### config.mk
export PLATFORM = ihp-sg13g2
export DESIGN_NAME = tqvp_add_sequencer
export DESIGN_NICKNAME = d
export VERILOG_FILES = /design/src/rtl/tqvp_add_sequencer.sv
export SDC_FILE = /design/constraint.sdc
export NUM_CORES = 1
export LEC_CHECK = 0
export BUFFER_PORTS_ARGS = -buffer_cell sg13g2_buf_2
export CAP_MARGIN = 20
export CORE_MARGIN = 20
export CORE_UTILIZATION = 43
export DETAILED_ROUTE_END_ITERATION = 8
export HOLD_SLACK_MARGIN = 0.06
export MAX_ROUTING_LAYER = Metal4
export PLACE_DENSITY = 0.75
export SLEW_MARGIN = 25
export SYNTH_ARGS = -nofsm -noshare
export SYNTH_HDL_FRONTEND = slang
export SYNTH_SLANG_ARGS = --single-unit
### constraint.sdc
create_clock -name clk -period 2.3 [get_ports clk]
set_input_delay 0.115 -clock clk [delete_from_list [all_inputs] [get_ports clk]]
set_output_delay 0.115 -clock clk [all_outputs]
set_load 0.02 [all_outputs]
### src/rtl/tqvp_add_sequencer.sv
`default_nettype none
//==============================================================================
// Module   : tqvp_add_sequencer
// Brief    : TinyQV peripheral that queues 16-bit operands and sums them into
//            a wrapping accumulator, one per clock, raising an irq when done.
// Revision : 1.0 - initial release
//==============================================================================

module tqvp_add_sequencer #(
    parameter int DEPTH = 8,
    parameter int ACC_W = 20
) (
    input  logic        clk,
    input  logic        rst_n,
    input  logic [7:0]  ui_in,
    output logic [7:0]  uo_out,
    input  logic [5:0]  address,
    input  logic [31:0] data_in,
    input  logic [1:0]  data_write_n,
    input  logic [1:0]  data_read_n,
    output logic [31:0] data_out,
    output logic        data_ready,
    output logic        user_interrupt
);

    localparam int PTR_W = $clog2(DEPTH);
    localparam int CNT_W = PTR_W + 1;
    localparam logic [CNT_W-1:0] FULL_CNT = CNT_W'(DEPTH);
    localparam logic [CNT_W-1:0] ONE_CNT  = CNT_W'(1);

    localparam logic [5:0] ADDR_DATA   = 6'h00;
    localparam logic [5:0] ADDR_CTRL   = 6'h04;
    localparam logic [5:0] ADDR_RESULT = 6'h08;
    localparam logic [5:0] ADDR_IRQCLR = 6'h0C;

    typedef enum logic [0:0] {
        ST_IDLE = 1'b0,
        ST_RUN  = 1'b1
    } state_t;

    state_t state;
    state_t state_next;

    logic [15:0]      fifo_mem [DEPTH];
    logic [PTR_W-1:0] wr_ptr;
    logic [PTR_W-1:0] rd_ptr;
    logic [CNT_W-1:0] count;
    logic [ACC_W-1:0] acc;
    logic             acc_wrap;
    logic             ovf_err;
    logic             done;

    logic             wr_en;
    logic             push_req;
    logic             ctrl_wr;
    logic             clear;
    logic             start;
    logic             keep;
    logic             irq_clr;
    logic [15:0]      push_data;
    logic             full;
    logic             busy;
    logic             pop;
    logic             push_ok;
    logic             last_pop;
    logic [15:0]      head;
    logic [ACC_W:0]   sum;
    logic             done_set;
    logic             acc_zero;
    logic             unused_inputs;

    // Bus decode: any write width counts as a write strobe.
    assign wr_en     = (data_write_n != 2'b11);
    assign push_req  = wr_en && (address == ADDR_DATA);
    assign ctrl_wr   = wr_en && (address == ADDR_CTRL);
    assign clear     = ctrl_wr && data_in[1];
    assign start     = ctrl_wr && data_in[0] && !data_in[1];
    assign keep      = data_in[2];
    assign irq_clr   = wr_en && (address == ADDR_IRQCLR) && data_in[0];
    assign push_data = (data_write_n == 2'b00) ? {8'h00, data_in[7:0]} : data_in[15:0];

    assign full     = (count == FULL_CNT);
    assign busy     = (state == ST_RUN);
    assign pop      = busy && (count != '0);
    assign push_ok  = push_req && !full;
    assign last_pop = pop && !push_ok && (count == ONE_CNT);
    assign head     = fifo_mem[rd_ptr];
    assign sum      = {1'b0, acc} + {{(ACC_W - 15){1'b0}}, head};
    assign acc_zero = (state == ST_IDLE) && start && !keep;

    always_comb begin
        state_next = state;
        done_set   = 1'b0;
        case (state)
            ST_IDLE: begin
                if (start) begin
                    if (count != '0) begin
                        state_next = ST_RUN;
                    end else begin
                        done_set = 1'b1;
                    end
                end
            end
            ST_RUN: begin
                if (last_pop) begin
                    state_next = ST_IDLE;
                    done_set   = 1'b1;
                end
            end
            default: state_next = ST_IDLE;
        endcase
        if (clear) begin
            state_next = ST_IDLE;
        end
    end

    always_ff @(posedge clk) begin
        if (!rst_n) begin
            state <= ST_IDLE;
        end else begin
            state <= state_next;
        end
    end

    // Storage only; occupancy is tracked by the pointers and count below.
    always_ff @(posedge clk) begin
        if (push_ok) begin
            fifo_mem[wr_ptr] <= push_data;
        end
    end

    always_ff @(posedge clk) begin
        if (!rst_n || clear) begin
            wr_ptr   <= '0;
            rd_ptr   <= '0;
            count    <= '0;
            acc      <= '0;
            acc_wrap <= 1'b0;
            ovf_err  <= 1'b0;
            done     <= 1'b0;
        end else begin
            if (push_ok) begin
                wr_ptr <= wr_ptr + 1'b1;
            end
            if (pop) begin
                rd_ptr <= rd_ptr + 1'b1;
                acc    <= sum[ACC_W-1:0];
                if (sum[ACC_W]) begin
                    acc_wrap <= 1'b1;
                end
            end else if (acc_zero) begin
                acc      <= '0;
                acc_wrap <= 1'b0;
            end
            case ({push_ok, pop})
                2'b10:   count <= count + ONE_CNT;
                2'b01:   count <= count - ONE_CNT;
                default: count <= count;
            endcase
            if (push_req && full) begin
                ovf_err <= 1'b1;
            end
            // A completion on the same edge as IRQCLR must not be lost.
            if (done_set) begin
                done <= 1'b1;
            end else if (irq_clr) begin
                done <= 1'b0;
            end
        end
    end

    always_comb begin
        data_out = '0;
        case (address)
            ADDR_DATA:   data_out = 32'(count);
            ADDR_CTRL:   data_out = {27'b0, acc_wrap, ovf_err, done, busy, full};
            ADDR_RESULT: data_out = 32'(acc);
            default:     data_out = '0;
        endcase
    end

    assign uo_out         = {done, busy, done, ovf_err, 4'(count)};
    assign user_interrupt = done;
    assign data_ready     = 1'b1;

    assign unused_inputs = &{1'b0, ui_in, data_read_n, data_in[31:16]};

endmodule

`default_nettype wire
==> results.yml <==
floorplanning:
  floorplan.die_area_um2: 54200
  start_util: 0.440
  chipHeight_um: 233
  design.core.area_um2: 36400
  floorplan.rows: 50
  io-pin-count: 94
  die-width_um: 233
  tapCellCount: 0
hold_path:
  worst_hold_path_type: "in2reg"
  worstHoldStart: "data_in[1]"
detailed_routing:
  metal3RoutedLength_um: 12100
  routed_via_density: 5.63
  firstDrtPassIters: 4
  wl_metal4_um: 694
  first_iter_violations: 244
  route.layer.metal2.wl_um: 15300
  antenna_violating_nets_post_route: 0
  wl_per_cell_um: 24.6
  drc: 0
  wl_um: 28100
  vias: 6451
synthesis:
  synth_area_leaders: "dfrbpq_1, mux2_1, mux4_1"
  syn-mean-instance-area_um2: 19.2
  synthesis.instances: 831
  yosysWarningCount: 1
  synth_top_area_cell: "dfrbpq_1"
  post_synth_num_cell_types: 37
  yosys.area.top_type_share: 0.506
  synth_sequential_area_ratio: 0.506
  yosys_register_bits: 165
  synth_area_um2: 16000
global_routing:
  maximum_number_of_pins_on_one_net_before_global_route_repair: 17
  grt_first_pass_wirelength_um: 43700
  global_route.overflow_total: 0
  number_of_antenna_violations_at_the_first_check_in_global_routing: 0
  grt_usage: 0.0949
  vias_in_the_first_global_route: 6660
sta:
  fanout_violations: 1
  final.setup.tns_ps: -191
  rsz0062_at_grt: "true"
  fin_worst_skew_ps: 4.68
  final_hold_violations: 0
  final-max-slew-violation-count: 0
  max_freq_mhz: 425
  post-route-min-period_ps: 2350
  worst_hold_slack_ps: 99.9
  tightest_slew_ps: 520
  final_min_period_over_clock_period: 1.02
  worst_slack_ps: -54.4
  finalSetupViolCount: 7
  worst_slew_margin_rel: 0.793
pwr:
  post-layout-total-power_mw: 7.33
  ir_drop_uv: 4580
  power_density_nw_per_um2: 371
  total_leakage_power_nw: 1170
cells_and_area:
  syn_to_layout_area_delta_pct: 23.7
  final.fill_count: 1922
  seqCellArea_um2: 8090
  multi_input_comb_area_um2: 7000
  fin_nets: 1194
  stdcell_area_um2: 19800
  post-route-util: 0.544
  drive_above_1_share: 0.129
  fin_cells: 1145
  antennaDiodeCount: 0
critical_path:
  worstPathCellList: "buf_8, buf_1, mux2_1, mux4_1, a22oi_1, o21ai_1, a22oi_1, buf_2, o21ai_1, buf_1, or4_2, nand4_1, nand3_1, buf_1, a21oi_2, or3_1, nand3_1"
  critical_path.max_stage_delay_ps: 230
  crit_required_ps: 2540
  setup.worst_path.end_class: "flip-flop"
  criticalPathCategory: "reg2reg"
  critical_path.most_common_cell: "buf_1"
  critical-path-slowest-cell: "mux4_1"
  arrival_time_of_data_at_the_critical_path_endpoint_ps: 2590
  critPathLaunchType: "flip-flop"
  crit_fanout: 8
run_status:
  failing_checks: "max-fanout violations, negative setup slack"
  run_status: "finished, violations left"
place:
  placement.cell_area_um2: 17700
  routability_cong: 0.598
  post-place-ws_ps: 1.50
  io_buffers: 54
  dp_hpwl_um: 20400
  dp.cells: 1052
clocking:
  clk_root_buffer_cell: "buf_8"
  cts_max_path_buffers: 3
  worstSkewPairLatency_ps: 370
  clock_tree_from_tritoncts: "done"
  numClockSinks: 165
  cts_inserted_buffers: 49
  cts-htree-levels: 5
  clk_pin_slew_worst_paths_ps: 30
job:
  drv.max_cap_violation_count: 0
## cell usage after synthesis, drive strengths merged
cell type	n
nand4	6
nand2b	6
a21o	5
mux4	28
mux2	120
nor2	70
buf	98
nand3	19
nor2b	2
nor4	5
a221oi	1
and3	5
tiehi	1
xor2	9
or2	9
or3	2
or4	6
and4	2
and2	30
dfrbpq	165
inv	17
a22oi	21
xnor2	16
tielo	1
nor3	11
nand2	77
a21oi	25
nand3b	1
o21ai	73
## metal layers
| metal | up-vias | share of wire | GRT usage |
|---|---|---|---|
| Metal1 | 3475 | - | - |
| Metal4 | 0 | 0.025 | 0.000322 |
| Metal2 | 2839 | 0.54 | 0.173 |
| Metal5 | - | 0 | - |
| Metal3 | 137 | 0.43 | 0.108 |
## registers in the layout (all words and copies together) (netlist names), named ones only
name	flops
acc	20
wr_ptr	3
busy	1
user_interrupt	1
count	4
rd_ptr	3
acc_wrap	1
fifo_mem	128
ovf_err	1
## path summary, 6_finish.rpt
path,endpoint,slack (ps),depth (start not counted)
min reg2reg,fifo_mem[0][10],280,2
min,user_interrupt,100,5
max,acc[14],-50,17
max reg2reg,acc[14],-50,17
## layout make-up
type | count | area share
Multi-Input combinational cell | 549 | 0.354
Clock buffer | 49 | 0.0760
Clock inverter | 5 | 0.00138
Inverter | 17 | 0.00468
Timing Repair Buffer | 182 | 0.0902
Tie cell | 178 | 0.0653
Sequential cell | 165 | 0.409
## placed cells by master (no fill, tap or decap), drive strengths merged, types with 2 or more instances in the layout
| cell type | Yosys | final |
|---|---|---|
| a21o | 5 | 5 |
| a21oi | 25 | 25 |
| a22oi | 21 | 21 |
| and2 | 30 | 30 |
| and3 | 5 | 5 |
| and4 | 2 | 2 |
| buf | 98 | 214 |
| dfrbpq | 165 | 165 |
| dlygate4sd3 | 0 | 17 |
| inv | 17 | 22 |
| mux2 | 120 | 120 |
| mux4 | 28 | 28 |
| nand2 | 77 | 77 |
| nand2b | 6 | 6 |
| nand3 | 19 | 19 |
| nand4 | 6 | 6 |
| nor2 | 70 | 70 |
| nor2b | 2 | 2 |
| nor3 | 11 | 11 |
| nor4 | 5 | 5 |
| o21ai | 73 | 73 |
| or2 | 9 | 9 |
| or3 | 2 | 2 |
| or4 | 6 | 6 |
| tiehi | 1 | 166 |
| tielo | 1 | 12 |
| xnor2 | 16 | 16 |
| xor2 | 9 | 9 |
## critical path: cells and delay by family, from the launching register on
family / cells / cell delay (ps)
AND/OR/NAND/NOR: 5 / 610
buffers and inverters: 5 / 510
AO/OA/AOI/OAI: 5 / 510
flip-flops: 1 / 210
multiplexers: 2 / 380
## kinds of logic after synthesis
family / after synthesis / synth area share
buf+inv: 115 / 0.0600
simple gates: 251 / 0.133
other cells: 2 / 0.000908
compound gates: 125 / 0.0754
flops: 165 / 0.506
xor+xnor: 25 / 0.0227
mux: 148 / 0.203
## power by group
part           switching [mW]  total [mW]  internal, mW
combinational           0.195       0.342         0.147
sequential             0.0158        3.96          3.95
clock                   0.956        3.03          2.07
total                    1.17        7.33          6.16
## timing repair
item | 4_1_cts | 5_1_grt
gates resized for setup | 7 | 16
setup buffers | 11 | 13
hold buffers | 17 | 0
pin swaps | 7 | 22
setup endpoints to repair | 5 | 11
hold endpoints to repair | 112 | 0
No activity file was read; power rests on OpenSTA's default activity.
